$ cat config.mk
export PLATFORM = asap7
export DESIGN_NAME = ps2_message_buffer
export DESIGN_NICKNAME = d
export VERILOG_FILES = /design/src/rtl/ps2_pkg.sv /design/src/rtl/sync_char_fifo.sv /design/src/rtl/ps2_message_buffer.sv
export SDC_FILE = /design/constraint.sdc
export NUM_CORES = 1
export LEC_CHECK = 0
export BUFFER_PORTS_ARGS = -buffer_cell BUFx4_ASAP7_75t_R
export CORE_MARGIN = 2
export CORE_UTILIZATION = 28
export CORNER = BC
export DETAILED_ROUTE_END_ITERATION = 8
export PLACE_DENSITY = 0.44
export SYNTH_ARGS = -nofsm -noshare
export SYNTH_HDL_FRONTEND = slang
export SYNTH_SLANG_ARGS = --single-unit
$ cat constraint.sdc
# times in ps, capacitances in fF
create_clock -name clock -period 360 [get_ports clock]
set_input_delay 108 -clock clock [delete_from_list [all_inputs] [get_ports clock]]
set_output_delay 108 -clock clock [all_outputs]
set_load 2 [all_outputs]
$ cat src/rtl/ps2_pkg.sv
// Shared PS/2 set-2 constants, decoder state type and the scan-to-ASCII lookup
// used by the message buffer.
package ps2_pkg;

    localparam logic [7:0] SC_BREAK  = 8'hF0;
    localparam logic [7:0] SC_EXT    = 8'hE0;
    localparam logic [7:0] SC_LSHIFT = 8'h12;
    localparam logic [7:0] SC_RSHIFT = 8'h59;
    localparam logic [7:0] SC_ENTER  = 8'h5A;
    localparam logic [7:0] SC_BKSP   = 8'h66;
    localparam logic [7:0] SC_SPACE  = 8'h29;

    localparam logic [7:0] ASCII_DEL = 8'd127;
    localparam logic [7:0] ASCII_CR  = 8'd13;

    typedef enum logic [1:0] {
        IDLE,
        BRK,
        EXT,
        EXT_BRK
    } dec_state_t;

    // Returns {hit, ascii}; hit=0 means the code has no character.
    function automatic logic [8:0] scan_to_ascii(input logic [7:0] code, input logic upper);
        logic [4:0] idx;
        logic       is_letter;
        logic [8:0] res;
        idx       = 5'd0;
        is_letter = 1'b1;
        res       = 9'd0;
        case (code)
            8'h1C: idx = 5'd0;   8'h32: idx = 5'd1;   8'h21: idx = 5'd2;
            8'h23: idx = 5'd3;   8'h24: idx = 5'd4;   8'h2B: idx = 5'd5;
            8'h34: idx = 5'd6;   8'h33: idx = 5'd7;   8'h43: idx = 5'd8;
            8'h3B: idx = 5'd9;   8'h42: idx = 5'd10;  8'h4B: idx = 5'd11;
            8'h3A: idx = 5'd12;  8'h31: idx = 5'd13;  8'h44: idx = 5'd14;
            8'h4D: idx = 5'd15;  8'h15: idx = 5'd16;  8'h2D: idx = 5'd17;
            8'h1B: idx = 5'd18;  8'h2C: idx = 5'd19;  8'h3C: idx = 5'd20;
            8'h2A: idx = 5'd21;  8'h1D: idx = 5'd22;  8'h22: idx = 5'd23;
            8'h35: idx = 5'd24;  8'h1A: idx = 5'd25;
            default: is_letter = 1'b0;
        endcase
        if (is_letter) begin
            res = {1'b1, (upper ? 8'd65 : 8'd97) + {3'b000, idx}};
        end else begin
            case (code)
                8'h45:    res = {1'b1, 8'd48};
                8'h16:    res = {1'b1, 8'd49};
                8'h1E:    res = {1'b1, 8'd50};
                8'h26:    res = {1'b1, 8'd51};
                8'h25:    res = {1'b1, 8'd52};
                8'h2E:    res = {1'b1, 8'd53};
                8'h36:    res = {1'b1, 8'd54};
                8'h3D:    res = {1'b1, 8'd55};
                8'h3E:    res = {1'b1, 8'd56};
                8'h46:    res = {1'b1, 8'd57};
                SC_SPACE: res = {1'b1, 8'd32};
                SC_BKSP:  res = {1'b1, ASCII_DEL};
                SC_ENTER: res = {1'b1, ASCII_CR};
                default:  res = 9'd0;
            endcase
        end
        return res;
    endfunction

endpackage

$ cat src/rtl/sync_char_fifo.sv
// Single-clock show-ahead FIFO with a sticky overflow flag; the head reads as
// zero while empty so downstream never sees stale storage.
module sync_char_fifo #(
    parameter int WIDTH = 8,
    parameter int DEPTH = 8
) (
    input  logic             clock,
    input  logic             resetn,
    input  logic             wr_en,
    input  logic [WIDTH-1:0] wr_data,
    input  logic             rd_en,
    output logic [WIDTH-1:0] rd_data,
    output logic             empty,
    output logic             full,
    output logic             overflow
);

    localparam int AW = (DEPTH > 1) ? $clog2(DEPTH) : 1;

    logic [WIDTH-1:0] mem [DEPTH];
    logic [AW-1:0]    wr_ptr_reg, rd_ptr_reg;
    logic [AW:0]      count_reg, count_next;
    logic             overflow_reg;
    logic             push, pop;

    assign empty = (count_reg == '0);
    assign full  = (count_reg == (AW+1)'(DEPTH));
    assign pop   = rd_en && !empty;
    // A full FIFO still accepts a write when a pop frees a slot in the same cycle.
    assign push  = wr_en && (!full || pop);

    always_comb begin
        count_next = count_reg;
        case ({push, pop})
            2'b10:   count_next = count_reg + 1'b1;
            2'b01:   count_next = count_reg - 1'b1;
            default: count_next = count_reg;
        endcase
    end

    always_ff @(posedge clock) begin
        if (push) begin
            mem[wr_ptr_reg] <= wr_data;
        end
    end

    always_ff @(posedge clock or negedge resetn) begin
        if (!resetn) begin
            wr_ptr_reg   <= '0;
            rd_ptr_reg   <= '0;
            count_reg    <= '0;
            overflow_reg <= 1'b0;
        end else begin
            if (push) wr_ptr_reg <= wr_ptr_reg + 1'b1;
            if (pop)  rd_ptr_reg <= rd_ptr_reg + 1'b1;
            count_reg <= count_next;
            if (wr_en && !push) overflow_reg <= 1'b1;
        end
    end

    assign rd_data  = empty ? '0 : mem[rd_ptr_reg];
    assign overflow = overflow_reg;

endmodule

$ cat src/rtl/ps2_message_buffer.sv
// PS/2 scan-byte decoder feeding a character FIFO for the LCD and an editable
// message handed to the GPIO link with a ready/ack handshake.
module ps2_message_buffer
    import ps2_pkg::*;
#(
    parameter int MSG_CHARS  = 16,
    parameter int FIFO_DEPTH = 8,
    parameter int SHIFT_EN   = 1
) (
    input  logic                           clock,
    input  logic                           resetn,
    input  logic                           scan_valid,
    input  logic [7:0]                     scan_code,
    output logic                           char_valid,
    output logic [7:0]                     char_ascii,
    input  logic                           fifo_rd,
    output logic [7:0]                     fifo_data,
    output logic                           fifo_empty,
    output logic                           fifo_full,
    output logic                           overflow,
    input  logic                           msg_send,
    output logic [8*MSG_CHARS-1:0]         msg_out,
    output logic [$clog2(MSG_CHARS+1)-1:0] msg_len,
    output logic                           msg_ready,
    input  logic                           msg_ack
);

    localparam int            LW      = $clog2(MSG_CHARS+1);
    localparam logic [LW-1:0] MSG_MAX = LW'(MSG_CHARS);

    dec_state_t state_reg, state_next;
    logic       shift_reg, shift_next;
    logic       char_valid_reg, char_valid_next;
    logic [7:0] char_ascii_reg, char_ascii_next;
    logic [8:0] lookup;
    logic       is_shift;

    assign lookup   = scan_to_ascii(scan_code, shift_reg && (SHIFT_EN != 0));
    assign is_shift = (scan_code == SC_LSHIFT) || (scan_code == SC_RSHIFT);

    always_comb begin
        state_next      = state_reg;
        shift_next      = shift_reg;
        char_valid_next = 1'b0;
        char_ascii_next = char_ascii_reg;
        if (scan_valid) begin
            case (state_reg)
                IDLE: begin
                    if (scan_code == SC_BREAK)     state_next = BRK;
                    else if (scan_code == SC_EXT)  state_next = EXT;
                    else if (is_shift)             shift_next = 1'b1;
                    else if (lookup[8]) begin
                        char_valid_next = 1'b1;
                        char_ascii_next = lookup[7:0];
                    end
                end
                BRK: begin
                    if (is_shift) shift_next = 1'b0;
                    state_next = IDLE;
                end
                EXT:     state_next = (scan_code == SC_BREAK) ? EXT_BRK : IDLE;
                EXT_BRK: state_next = IDLE;
                default: state_next = IDLE;
            endcase
        end
    end

    always_ff @(posedge clock or negedge resetn) begin
        if (!resetn) begin
            state_reg      <= IDLE;
            shift_reg      <= 1'b0;
            char_valid_reg <= 1'b0;
            char_ascii_reg <= 8'd0;
        end else begin
            state_reg      <= state_next;
            shift_reg      <= shift_next;
            char_valid_reg <= char_valid_next;
            char_ascii_reg <= char_ascii_next;
        end
    end

    assign char_valid = char_valid_reg;
    assign char_ascii = char_ascii_reg;

    sync_char_fifo #(
        .WIDTH (8),
        .DEPTH (FIFO_DEPTH)
    ) u_fifo (
        .clock    (clock),
        .resetn   (resetn),
        .wr_en    (char_valid_reg),
        .wr_data  (char_ascii_reg),
        .rd_en    (fifo_rd),
        .rd_data  (fifo_data),
        .empty    (fifo_empty),
        .full     (fifo_full),
        .overflow (overflow)
    );

    logic [8*MSG_CHARS-1:0] msg_reg, msg_next;
    logic [LW-1:0]          len_reg, len_next;
    logic                   ready_reg, ready_next;
    logic                   clear, editable, printable;

    assign clear     = ready_reg && msg_ack;
    assign editable  = !ready_reg || clear;
    assign printable = (char_ascii_reg >= 8'd32) && (char_ascii_reg <= 8'd126);

    // An ack clears first, so a character arriving in the same cycle lands at index 0.
    always_comb begin
        msg_next   = msg_reg;
        len_next   = len_reg;
        ready_next = ready_reg;
        if (clear) begin
            msg_next   = '0;
            len_next   = '0;
            ready_next = 1'b0;
        end
        if (editable && char_valid_reg) begin
            if (printable) begin
                if (len_next < MSG_MAX) begin
                    msg_next[8*int'(len_next) +: 8] = char_ascii_reg;
                    len_next = len_next + 1'b1;
                end
            end else if (char_ascii_reg == ASCII_DEL) begin
                if (len_next != '0) begin
                    msg_next[8*(int'(len_next)-1) +: 8] = 8'd0;
                    len_next = len_next - 1'b1;
                end
            end else if (char_ascii_reg == ASCII_CR) begin
                if (len_next != '0) ready_next = 1'b1;
            end
        end
        if (!ready_reg && msg_send && (len_next != '0)) begin
            ready_next = 1'b1;
        end
    end

    always_ff @(posedge clock or negedge resetn) begin
        if (!resetn) begin
            msg_reg   <= '0;
            len_reg   <= '0;
            ready_reg <= 1'b0;
        end else begin
            msg_reg   <= msg_next;
            len_reg   <= len_next;
            ready_reg <= ready_next;
        end
    end

    assign msg_out   = msg_reg;
    assign msg_len   = len_reg;
    assign msg_ready = ready_reg;

endmodule

; After elaboration in Yosys (flattened, before gate mapping)
; Memories as Yosys holds them, arrays and structs flattened.
; Cells that the tools add are included.
[totals]
reg_bits = 157
ram_bits = 64
inputBits = 14
elab_cells = 159
memories = 1
[mem_list]
columns = memory, words, width, read_ports, rd_clocked_by_memory_dff, wr, line_no
row1 = u_fifo.mem, 8, 8, 1, 0, 1, sync_char_fifo.sv:20  ; logic [WIDTH-1:0] mem [DEPTH];
[op_classes]
addsub = 10
magnitude_cmp = 3
eq_ne = 56
shift = 4
mux = 45
bitwise = 3
n_reduce_logical = 26
[op_table]
columns = operator, n
row1 = $mux 128, 6
row2 = $bwmux 128, 2
row3 = $shift 8x33->128 const A, 2
row4 = $eq 8x6->1 const B, 23
row5 = $shiftx 8x33->128, 1
row6 = $shiftx 8x33->128 const A, 1
row7 = $pmux 5 s25, 1
row8 = $pmux 9 s13, 1
row9 = $eq 8x7->1 const B, 11
row10 = $eq 8x5->1 const B, 8
row11 = $neg 8->33, 1
row12 = $neg 9->33, 1
row13 = $mux 5, 6
row14 = $reduce_or 26->1, 1
row15 = $mux 1, 20
row16 = $eq 8x8->1 const B, 2
row17 = $reduce_and 6->1, 2
row18 = $reduce_bool 5->1, 2
row19 = $mux 9, 1
row20 = $add 7x5->8, 1
row21 = $eq 8x4->1 const B, 1
row22 = $ge 8x6->1 const B, 1
row23 = $le 8x7->1 const B, 1
row24 = $logic_and 1x1->1, 8
row25 = other kinds (26), 43

; Depth between registers and ports, before layout
; Gate-level depths: netlist (run 1).
[logic_depth]
word_depth = 10
depth_mapped = 12
mapped_depth_nobuf = 9

; Hierarchy
; A second synthesis (run 1) with hierarchy kept.
[hier_totals]
hier_cells = 1453
hier_area_um2 = 189.248
[modules_own_cells]
columns = module, n_inst, cells_each, area_each_um2
row1 = ps2_message_buffer, 1, 1000, 133.290
row2 = sync_char_fifo, 1, 453, 55.958

; Worst setup path before layout (run 1)
; No wires, ideal clock.
[synth_path]
path_kind = in2reg
start = in msg_ack
end = reg msg_reg[38] (netlist: msg_out[38])
setup_ps = 15.4
arrival_time_ps = 303.3
slack_ps = 41.4
cell_stages = 9
n_path_buf = 2
path_cell_list = BUFx2 > AND2x2 > BUFx3 > OR3x1 > OR2x2 > OA33x2 > AO21x1 > OR3x1 > OAI21x1
[synth_via]
elab_chain_len = 10
[synth_lines]
columns = item, line_no
row1 = "start, declared", ps2_message_buffer.sv:25  ; input logic msg_ack
row2 = $logic_and 1x1->1 *, ps2_message_buffer.sv:105  ; assign clear = ready_reg && msg_ack;
row3 = $mux 5, ps2_message_buffer.sv:114  ; if (clear) begin
row4 = $sub 5x1->6, ps2_message_buffer.sv:127  ; msg_next[8*(int'(len_next)-1) +: 8] = 8'd0;
row5 = $neg 9->33, ps2_message_buffer.sv:127
row6 = $shiftx 8x33->128 / $shift 8x33->128 (equally long branches), ps2_message_buffer.sv:127
row7 = $bwmux 128, ps2_message_buffer.sv:127
row8 = $mux 128, ps2_message_buffer.sv:126  ; if (len_next != '0) begin
row9 = $mux 128, ps2_message_buffer.sv:125  ; end else if (char_ascii_reg == ASCII_DEL) begin
row10 = $mux 128, ps2_message_buffer.sv:120  ; if (printable) begin
row11 = $mux 128 *, ps2_message_buffer.sv:119  ; if (editable && char_valid_reg) begin
row12 = net msg_next[38], ps2_message_buffer.sv:100  ; logic [8*MSG_CHARS-1:0] msg_reg, msg_next;
row13 = "end signal, assigned", ps2_message_buffer.sv:145  ; msg_reg <= msg_next;
row14 = "end, declared", ps2_message_buffer.sv:100
; The timed path passes the listed nets; every way through them passes the cells marked *.
; A chain may end at the register's enable or synchronous reset.

; Worst setup path in the final report (run 1)
[layout_path]
start = reg u_fifo.rd_ptr_reg[0]
end = out fifo_data[5]
[layout_via]
elab_chain_len = 2
[layout_lines]
columns = item, line_no
row1 = "start, declared", sync_char_fifo.sv:21  ; logic [AW-1:0] wr_ptr_reg, rd_ptr_reg;
row2 = "start signal, assigned", sync_char_fifo.sv:55  ; if (pop) rd_ptr_reg <= rd_ptr_reg + 1'b1;
row3 = $mem_v2 8x8, --
row4 = $mux 8, sync_char_fifo.sv:61  ; assign rd_data = empty ? '0 : mem[rd_ptr_reg];
row5 = "end, declared", ps2_message_buffer.sv:17  ; output logic [7:0] fifo_data,
; Every way passes these cells.

==> results.yml, run 1 <==
floorplan:
  dieArea_sq_um: 858
  rows: 93
  die_w_um: 29.3
  core_sq_um: 633
  initial_core_util_pct: 28.3
  io_pins: 168
  die_y_um: 29.3
run:
  max-cap-violations: 0
timing:
  hold_viol_final: 0
  fin_crit_sh_pct: 97.2
  fin_worst_skew_ps: 6.62
  max_freq_mhz: 2860
  rsz0062_at_grt: "false"
  period_needed_ps: 350
  fin_setup_tns_ps: 0
  slew_headroom_pct: 65.4
  worst_pin_slew_ps: 111
  drv_slew: 0
  finalWorstSetupSlack_ps: 10.2
  setup_viol: 0
power:
  switching_power_mw: 1.36
  swShare_pct: 39.9
  p_int_mw: 2.05
  p_comb_share_pct: 47.2
  ir_drop_uv: 5950
  cellPowerDensity_nw_per_um2: 16100
  seqPwrFrac_pct: 31.0
  clockPowerShare_pct: 21.8
  leakagePower_nw: 120
drt:
  wl_m3_mm: 2.63
  wl_m4_um: 498
  wl_m2_mm: 2.40
  vias: 14200
  first_pass_iters: 4
  drcViolationCount: 0
  via_per_inst: 7.53
  postRouteAntennaNets: 0
  first_iter_violations: 347
  routedWlPerCell_um: 3.00
  routed_wirelength_mm: 5.68
yosys:
  synth-simple-area-share_pct: 22.4
  synth_comb_area_leader: "compound AO/OA/AOI/OAI gates"
  synth_top_area_share_pct: 33.0
  yosys-top-cells-area: "DFFASRHQNx1 (33%), DFFHQNx1 (9.1%), OA21x2 (6.7%)"
  synthXorXnorAreaFrac_pct: 1.61
  yosysWarnings: 1
  synth_most_common_cell: "INVx1"
  ys_async_sr_fraction_pct: 73.6
  syn_inst: 1366
  synth_area_leader_cell: "DFFASRHQNx1"
  ys_ff_latch: 212
  ys.flop_type: "DFFASRHQNx1"
  ys_seq_area_share_pct: 42.1
  synth-compound-area-share_pct: 24.3
  synth.distinct_cells: 46
  synth_area_per_cell_sq_um: 0.131
  yosys-top-cells-count: "INVx1 (207), DFFASRHQNx1 (156), NAND2x1 (129)"
  synth_area_sq_um: 179
  yosys.area_share.adder_pct: 0.228
clocking:
  clock_sinks: 212
  cts_made_buffers: 14
  post-cts-setup-buffers: 0
  cts.repair.resized: 0
  root_buffer: "BUFx8"
  htreeDepth: 1
  cts_buffer_depth: 3
  cts_hold_buf: 0
  clk-insertion-delay-late_ps: 65
  tritoncts: "built"
  path_clk_slew_ps: 13
finish:
  largest_reg_flops: 128
  areaGrowthSynthToFinish_pct: 18.3
  drive_gt1_share_pct: 30.2
  design_area_sq_um: 212
  fin_nets: 1666
  insertedDiodeCount: 0
  n_fill_cell: 3036
placed_design:
  numPortBuffers: 165
  preCtsSetupSlack_ps: 26.6
  hpwlAfterDp_mm: 4.22
  globalplace.congestion: 0.591
  placed_area_sq_um: 206
global_routing:
  grt-ovfl-total: 0
  grt_pass1_wl_mm: 8.12
  grt_max_degree: 65
  grt_pass1_vias: 12300
  track_usage_pct: 7.60
worst_setup_path:
  cp-end-kind: "primary output"
  critPathMaxFanout: 29
  reg2reg_to: "msg_out[118]$_DFF_PN0_"
  cp-start-kind: "flip-flop"
  cp_data_arrival_time_ps: 242
  crit_required_ps: 252
  cp_common_cell: "BUFx4"
  criticalPathCategory: "flip-flop to primary output"
  slowest_stage: "DFFASRHQNx1"
  path_cells: "BUFx4 -> OA211x2 -> OR3x1 -> AND3x1 -> BUFx4"
  rr_startpoint: "msg_len[1]$_DFF_PN0_"
  r2r_cells: 7
  max_stage_delay_ps: 47
  r2r_slack_ps: 65
  crit_buf_inv: 2
  critical-path-top-delay-family: "buffers and inverters"
run_status:
  status: "completed"
hold_path:
  hp-start: "shift_reg$_DFFE_PN0P_"
  min_to: "shift_reg$_DFFE_PN0P_"
  hp-class: "flip-flop to flip-flop"
  hold_depth: 1
cells by family (layout without fill, tap and decap cells):
| group | Yosys count | after routing |
|---|---|---|
| DFF | 212 | 212 |
| AOI/OAI and AO/OA | 382 | 382 |
| other | 2 | 158 |
| buffers and inverters | 307 | 443 |
| adders and majority gates | 2 | 2 |
| xor gates and xnor gates | 18 | 18 |
| and+or+nand+nor | 443 | 443 |
layout by cell type, fill, tap and decap left out, drive strengths merged, types with 5 or more instances in the layout:
cell       Yosys  layout
AO32          40      40
AND2          54      54
AOI21         14      14
TIEHI          1     156
AND3          84      84
OAI22         51      51
AO22           6       6
XNOR2         14      14
AND4          20      20
DFFASRHQN    156     156
OR4           15      15
NOR2          30      30
OA211         41      41
INV          210     214
AO21          62      62
OA21         117     117
AND5           5       5
OAI21         28      28
OA33           8       8
OR2           19      19
NAND2        129     129
OR5            8       8
OR3           74      74
AO221          6       6
DFFHQN        56      56
BUF           97     229
metrics by stage:
stage	hold slack, ps	power [mW]	utilization [%]	instances
2_1_floorplan	36.9	2.31	-	1522
5_1_grt	39.2	3.53	33.5	1891
6_report	38.2	3.41	33.5	1891
3_3_place_gp	38.4	2.69	32.6	1866
4_1_cts	38.7	3.43	33.4	1890
3_5_place_dp	38.5	2.69	32.6	1866
layout make-up:
cell class	instances	area [sq um]	share of cell area [%]
multi-input cells	845	87.0	41.0
flip-flops and latches	212	75.5	35.6
repair buffers	209	21.1	9.94
inverters	210	9.26	4.37
tie cells	158	6.91	3.26
well taps	233	6.79	3.20
clock buffers	20	5.10	2.41
clock inverters	4	0.379	0.179
worst max path at each step:
stage                                          start                         to  cells past startpoint
floorplan                                    msg_ack      msg_out[38]$_DFF_PN0_                      9
global placement                        scan_code[3]  char_ascii[1]$_DFFE_PN0P_                      9
detailed placement                      scan_code[3]  char_ascii[2]$_DFFE_PN0P_                      9
CTS                 u_fifo.rd_ptr_reg[0]$_DFFE_PN0P_               fifo_data[5]                      6
global route        u_fifo.rd_ptr_reg[0]$_DFFE_PN0P_               fifo_data[2]                      6
finish              u_fifo.rd_ptr_reg[0]$_DFFE_PN0P_               fifo_data[5]                      5
power by group through the flow:
| stage | Combinational (mW) | Sequential [mW] | Clock [mW] |
|---|---|---|---|
| floorplan | 1.25 | 1.06 | 0 |
| global placement | 1.61 | 1.08 | 0 |
| detailed placement | 1.61 | 1.08 | 0 |
| CTS | 1.62 | 1.06 | 0.752 |
| global route | 1.69 | 1.07 | 0.778 |
| finish | 1.61 | 1.06 | 0.742 |
routing by layer:
| layer | vias to the layer above | part of all wire (%) | track usage [%] |
|---|---|---|---|
| M1 | 5080 | - | - |
| M2 | 8248 | 42 | 18.6 |
| M3 | 778 | 46 | 14.8 |
| M4 | 133 | 8.8 | 2.28 |
| M5 | 0 | 2.6 | 1.40 |
| M6 | 0 | 0 | 0 |
| M7 | - | 0 | 0 |
No activity file was read; power rests on OpenSTA's default activity.
==> run 2, diff against run 1 <==
--- a/config.mk
+++ b/config.mk
@@ -5,12 +5,14 @@
 export SDC_FILE = /design/constraint.sdc
 export NUM_CORES = 1
 export LEC_CHECK = 0
+export ABC_AREA = 1
 export BUFFER_PORTS_ARGS = -buffer_cell BUFx4_ASAP7_75t_R
 export CORE_MARGIN = 2
 export CORE_UTILIZATION = 28
 export CORNER = BC
 export DETAILED_ROUTE_END_ITERATION = 8
 export PLACE_DENSITY = 0.44
+export SKIP_LAST_GASP = 1
 export SYNTH_ARGS = -nofsm -noshare
 export SYNTH_HDL_FRONTEND = slang
 export SYNTH_SLANG_ARGS = --single-unit
==> run 2 against run 1 <==
The run now ends with max-slew violations unresolved. Final area is 21% higher. Sequential power about the same. Synthesized cell count up 30%. Critical path type unchanged. Register-to-register slack worse by 43 ps. Largest power group unchanged. Die area increased by 19%. Count of clock-buffer cells in the layout did not move. Hold slack better by 2.0 ps. Cell count grew 25%. Flip-flop and latch count is the same. Area after synthesis is 22% higher.
==> results.yml, run 2 <==
run_status:
  status: "finished with violations"
  failed_checks: "max-slew violations"
placed_design:
  dp.cells: 2330
  preCtsSetupSlack_ps: 8.49
  globalplace.congestion: 0.593
  hpwlAfterDp_mm: 5.24
  numPortBuffers: 165
  placed_area_sq_um: 251
floorplan:
  die_w_um: 32.0
  dieArea_sq_um: 1020
  io_pins: 168
  initial_core_util_pct: 28.2
  core_sq_um: 776
  rows: 103
  die_y_um: 32.0
yosys:
  ys_async_sr_fraction_pct: 73.6
  ys_seq_area_share_pct: 34.4
  synth_area_leader_cell: "DFFASRHQNx1"
  syn_inst: 1772
  yosys-top-cells-area: "DFFASRHQNx1 (27%), NAND2x1 (11%), NOR2x1 (8.8%)"
  synth_area_per_cell_sq_um: 0.124
  yosysWarnings: 1
  synth_top_area_share_pct: 27.0
  synth.distinct_cells: 42
  synth_area_sq_um: 219
  synth_most_common_cell: "NAND2x1"
  ys_ff_latch: 212
  ys.flop_type: "DFFASRHQNx1"
  yosys-top-cells-count: "NAND2x1 (267), INVx1 (245), NOR2x1 (220)"
worst_setup_path:
  cp-start-kind: "flip-flop"
  slowest_stage: "DFFASRHQNx1"
  criticalPathCategory: "flip-flop to primary output"
  crit_required_ps: 252
  crit_buf_inv: 3
  max_stage_delay_ps: 57
  cp_data_arrival_time_ps: 241
  rr_startpoint: "msg_ready$_DFF_PN0_"
  r2r_cells: 7
  reg2reg_to: "msg_out[109]$_DFF_PN0_"
  path_depth: 6
  critical-path-top-delay-family: "buffers and inverters"
  r2r_slack_ps: 21
  cp-end-kind: "primary output"
  path_cells: "NOR2x1 -> INVx3 -> BUFx3 -> OA221x2 -> AOI221x1 -> BUFx4"
  critPathMaxFanout: 13
clocking:
  cts_made_buffers: 15
  path_clk_slew_ps: 13
  clock_sinks: 212
  tritoncts: "built"
  htreeDepth: 1
  root_buffer: "BUFx8"
  clk-insertion-delay-late_ps: 67
  cts_buffer_depth: 3
finish:
  largest_reg_flops: 128
  final_cells: 2364
  areaGrowthSynthToFinish_pct: 17.4
  n_fill_cell: 3896
  multi_input_area_sq_um: 124
  regArea_sq_um: 75.5
  layout_commonest_cell: "NAND2x1"
  insertedDiodeCount: 0
  design_area_sq_um: 257
  drive_gt1_share_pct: 23.4
  fin_nets: 2113
  most-common-layout-cells: "NAND2x1 (267), INVx1 (241), NOR2x1 (219), BUFx4 (165)"
timing:
  hold_viol_final: 0
  drv_slew: 35
  max_freq_mhz: 2860
  fin_crit_sh_pct: 97.0
  setup_viol: 0
  rsz0062_at_grt: "true"
  slew_headroom_pct: -16.2
  fin_worst_skew_ps: 7.05
  period_needed_ps: 349
  finalWorstSetupSlack_ps: 10.9
  worst_pin_slew_ps: 372
global_routing:
  grt-ovfl-total: 0
  track_usage_pct: 7.89
  grt_pass1_wl_mm: 10.0
  grt_pass1_vias: 15200
  grt_max_degree: 79
hold_path:
  hp-class: "flip-flop to flip-flop"
  hold_depth: 1
  min_to: "msg_out[15]$_DFF_PN0_"
  hp-start: "msg_out[15]$_DFF_PN0_"
power:
  cellPowerDensity_nw_per_um2: 14600
  ir_drop_uv: 5220
  leakagePower_nw: 147
drt:
  vias: 16700
  postRouteAntennaNets: 0
  first_pass_iters: 4
  routed_wirelength_mm: 6.90
  routedWlPerCell_um: 2.92
  first_iter_violations: 194
  via_per_inst: 7.07
  drcViolationCount: 0
run:
  max-cap-violations: 0
[run 2: cell count changes in the layout (fill, tap and decap cells not counted), moves of 16 or more]
cell and change:
NOR2x1 +190, NAND2x1 +138, OAI21x1 +120, AOI21x1 +119
OR3x1 -71, AND3x1 -39, BUFx3 +38, OA211x2 -37
INVx1 +35, OAI22x1 -33, AO32x1 -32, OR2x2 -18
NAND3x1 +16
[run 2: cell families (layout without fill, tap and decap cells)]
logic type | count (synthesis) | after routing | synth area share [%]
other | 2 | 158 | 0.0399
AOI/OAI and AO/OA | 529 | 529 | 27.6
xor gates and xnor gates | 8 | 8 | 0.585
buffers and inverters | 360 | 538 | 8.82
adders and majority gates | 2 | 2 | 0.186
and+or+nand+nor | 659 | 659 | 28.3
DFF | 212 | 212 | 34.4
[run 2: how the worst max path moves through the flow]
stage                                      to                              from  slack, ps
floorplan           char_ascii[4]$_DFFE_PN0P_                      scan_code[3]         43
global placement        msg_out[71]$_DFF_PN0_                           msg_ack          8
global route                     fifo_data[2]  u_fifo.rd_ptr_reg[1]$_DFFE_PN0P_       -0.4
CTS                              fifo_data[2]  u_fifo.rd_ptr_reg[1]$_DFFE_PN0P_      -0.02
detailed placement      msg_out[84]$_DFF_PN0_                           msg_ack          8
finish                           fifo_data[2]  u_fifo.rd_ptr_reg[1]$_DFFE_PN0P_         11
[run 2: area by class of cell]
type	instances	share of cell area, %
Timing Repair Buffer	253	9.81
Clock inverter	6	0.312
Tap cell	258	2.92
Tie cell	158	2.69
Sequential cell	212	29.3
Clock buffer	20	2.05
Multi-Input combinational cell	1198	48.4
Inverter	259	4.54
[run 2: metrics by stage]
| step | util [%] | total power, mW | hold WS [ps] | setup TNS, ps |
|---|---|---|---|---|
| 2_1_floorplan | - | 2.52 | 36.1 | 0 |
| 3_3_place_gp | 32.3 | 2.96 | 40.1 | 0 |
| 3_5_place_dp | 32.3 | 2.97 | 40.1 | 0 |
| 4_1_cts | 33.1 | 3.75 | 40.4 | -0.0177 |
| 5_1_grt | 33.1 | 3.89 | 41.5 | -0.443 |
| 6_report | 33.1 | 3.76 | 40.2 | 0 |
[run 2: power breakdown]
group	total, mW	internal, mW	switching (mW)
clock network	0.787	0.420	0.367
logic	1.90	0.780	1.12
registers	1.07	0.930	0.136
[run 2: per-layer routing]
metal	GRT usage (%)	wire length, um
M7	0	0
M3	16.1	3360
M6	0	0
M2	18.7	2870
M5	1.27	171
M4	2.07	494
[run 2: timing repair]
action | 4_1_cts | 5_1_grt
gates resized for setup | 5 | 1
hold buffers | 0 | 0
setup buffers | 0 | 8
pin swaps | 0 | 1
setup endpoints to repair | 7 | 6
==> run 3, diff against run 2 <==
--- a/config.mk
+++ b/config.mk
@@ -7,6 +7,7 @@
 export LEC_CHECK = 0
 export ABC_AREA = 1
 export BUFFER_PORTS_ARGS = -buffer_cell BUFx4_ASAP7_75t_R
+export CORE_ASPECT_RATIO = 1.75
 export CORE_MARGIN = 2
 export CORE_UTILIZATION = 28
 export CORNER = BC
==> run 3 against run 2 <==
The flow now finishes without violations. Critical path depth unchanged. Wire length up 3.0%. Non-clock buffer count up 25. Global-route usage up 0.17 points. Flip-flop and latch count unchanged. Utilization up 0.38 points. Setup slack worse by 3.4 ps. Critical path type unchanged. Largest power group unchanged.
==> results.yml, run 3 (synthesized netlist as in run 2, its figures left out) <==
worst_setup_path:
  critical-path-top-delay-family: "flip-flops"
  cp-end-kind: "primary output"
  cp_data_arrival_time_ps: 245
  crit_required_ps: 252
  crit_buf_inv: 2
  slowest_stage: "DFFASRHQNx1"
  rr_startpoint: "msg_ready$_DFF_PN0_"
  max_stage_delay_ps: 55
  critPathLaunch: "u_fifo.rd_ptr_reg[1]$_DFFE_PN0P_"
  critPathMaxFanout: 13
  path_cells: "NOR2x1 -> INVx3 -> OA21x2 -> OA21x2 -> AOI221x1 -> BUFx4"
  critPathCapture: "fifo_data[0]"
  path_depth: 6
  criticalPathCategory: "flip-flop to primary output"
  cp_common_cell: "OA21x2"
  r2r_slack_ps: 42
  r2r_cells: 7
  reg2reg_to: "msg_out[37]$_DFF_PN0_"
  cp-start-kind: "flip-flop"
placed_design:
  globalplace.congestion: 0.612
  placed_area_sq_um: 253
  dp.cells: 2371
  hpwlAfterDp_mm: 5.63
  numPortBuffers: 165
global_routing:
  grt-ovfl-total: 0
  grt_pass1_vias: 15300
  grt_max_degree: 59
  grt_pass1_wl_mm: 10.2
  track_usage_pct: 8.06
clocking:
  tritoncts: "built"
  root_buffer: "BUFx8"
  clock_sinks: 212
  cts_buffer_depth: 3
  htreeDepth: 1
  clk-insertion-delay-late_ps: 66
  path_clk_slew_ps: 14
  cts_made_buffers: 13
power:
  clockPowerShare_pct: 18.6
  p_int_mw: 2.05
  switching_power_mw: 1.64
  power_mw: 3.69
  p_comb_share_pct: 52.3
  ir_drop_uv: 4510
  cellPowerDensity_nw_per_um2: 14200
  seqPwrFrac_pct: 29.1
  swShare_pct: 44.5
  leakagePower_nw: 149
finish:
  areaGrowthSynthToFinish_pct: 18.2
  layout_commonest_cell: "NAND2x1"
  final_cells: 2400
  post-route-util_pct: 33.5
  most-common-layout-cells: "NAND2x1 (267), INVx1 (240), NOR2x1 (218), BUFx4 (162)"
  n_fill_cell: 3831
  insertedDiodeCount: 0
  design_area_sq_um: 259
  largest_reg_flops: 128
  drive_gt1_share_pct: 24.2
  fin_nets: 2137
drt:
  first_iter_violations: 227
  vias: 16800
  routed_wirelength_mm: 7.11
  drcViolationCount: 0
  routedWlPerCell_um: 2.96
  first_pass_iters: 4
  postRouteAntennaNets: 0
  via_per_inst: 7.02
timing:
  fin_crit_sh_pct: 97.9
  fin_setup_tns_ps: 0
  worst_pin_slew_ps: 304
  max_freq_mhz: 2840
  slew_headroom_pct: 5.13
  drv_slew: 0
  hold_viol_final: 0
  setup_viol: 0
  fin_worst_skew_ps: 7.31
  rsz0062_at_grt: "true"
  period_needed_ps: 353
floorplan:
  die_y_um: 41.0
  die_w_um: 25.2
  io_pins: 168
  core_sq_um: 773
  dieArea_sq_um: 1030
  rows: 136
  initial_core_util_pct: 28.4
run_status:
  status: "completed"
run:
  max-cap-violations: 0
hold_path:
  hp-class: "flip-flop to flip-flop"
[run 3: cell count changes in the layout (fill, tap and decap cells not counted), sizes merged]
cell and change:
INV -1, BUF +22, CKINVDC +1
[run 3: worst min-delay path by stage]
stage                           from                     to  slack (ps)  cells past startpoint
2_1_floorplan  msg_out[15]$_DFF_PN0_  msg_out[15]$_DFF_PN0_          36                      1
3_5_place_dp   msg_out[15]$_DFF_PN0_  msg_out[15]$_DFF_PN0_          38                      1
6_report       msg_out[31]$_DFF_PN0_  msg_out[31]$_DFF_PN0_          38                      1
5_1_grt        msg_out[15]$_DFF_PN0_  msg_out[15]$_DFF_PN0_          40                      1
3_3_place_gp   msg_out[31]$_DFF_PN0_  msg_out[31]$_DFF_PN0_          38                      1
4_1_cts        msg_out[15]$_DFF_PN0_  msg_out[15]$_DFF_PN0_          38                      1
[run 3: timing repair]
| action | 4_1_cts | 5_1_grt |
|---|---|---|
| gates cloned | 0 | 1 |
| hold buffers | 0 | 0 |
| endpoints found under the setup margin | 7 | 5 |
| setup buffers | 3 | 4 |
| resized for setup | 7 | 5 |
[run 3: worst register-to-register path, stage by stage (launching register included)]
cell	delay, ps
DFFASRHQNx1	61
NOR2x2	30
BUFx6f	27
NOR2x1	137
INVx1	15
AOI21x1	13
OAI21x1	9
OAI21x1	9
[run 3: through the flow]
| stage | worst slack (ps) | hold slack (ps) |
|---|---|---|
| 3_3_place_gp | 8.05 | 37.9 |
| 4_1_cts | 0.497 | 38.0 |
| 3_5_place_dp | 7.60 | 37.7 |
| 2_1_floorplan | 42.8 | 36.1 |
| 5_1_grt | -0.988 | 39.5 |
| 6_report | 7.43 | 37.8 |
[run 3: metal layers]
metal / wire [um] / global-route usage, %
M2: 2590 / 17.0
M3: 3840 / 18.4
M4: 515 / 1.89
M5: 166 / 1.36
M6: 0 / 0
M7: 0 / 0
[run 3: layout make-up]
class                   instances  area, sq um  share of cell area (%)
clock buffers                  17         4.17                    1.61
tie cells                     158         6.91                    2.67
well taps                     272         7.93                    3.06
inverters                     259         11.7                    4.51
clock inverters                 5        0.991                   0.382
repair buffers                278         27.5                    10.6
repair inverters                1       0.0583                  0.0225
multi-input cells            1198          125                    48.0
flip-flops and latches        212         75.5                    29.1
[run 3: power groups by stage]
stage | Sequential (mW) | Clock (mW) | Combinational, mW
detailed placement | 1.10 | 0 | 1.90
floorplan | 1.06 | 0 | 1.46
global route | 1.08 | 0.724 | 2.01
CTS | 1.08 | 0.700 | 1.92
finish | 1.07 | 0.686 | 1.93
global placement | 1.10 | 0 | 1.90
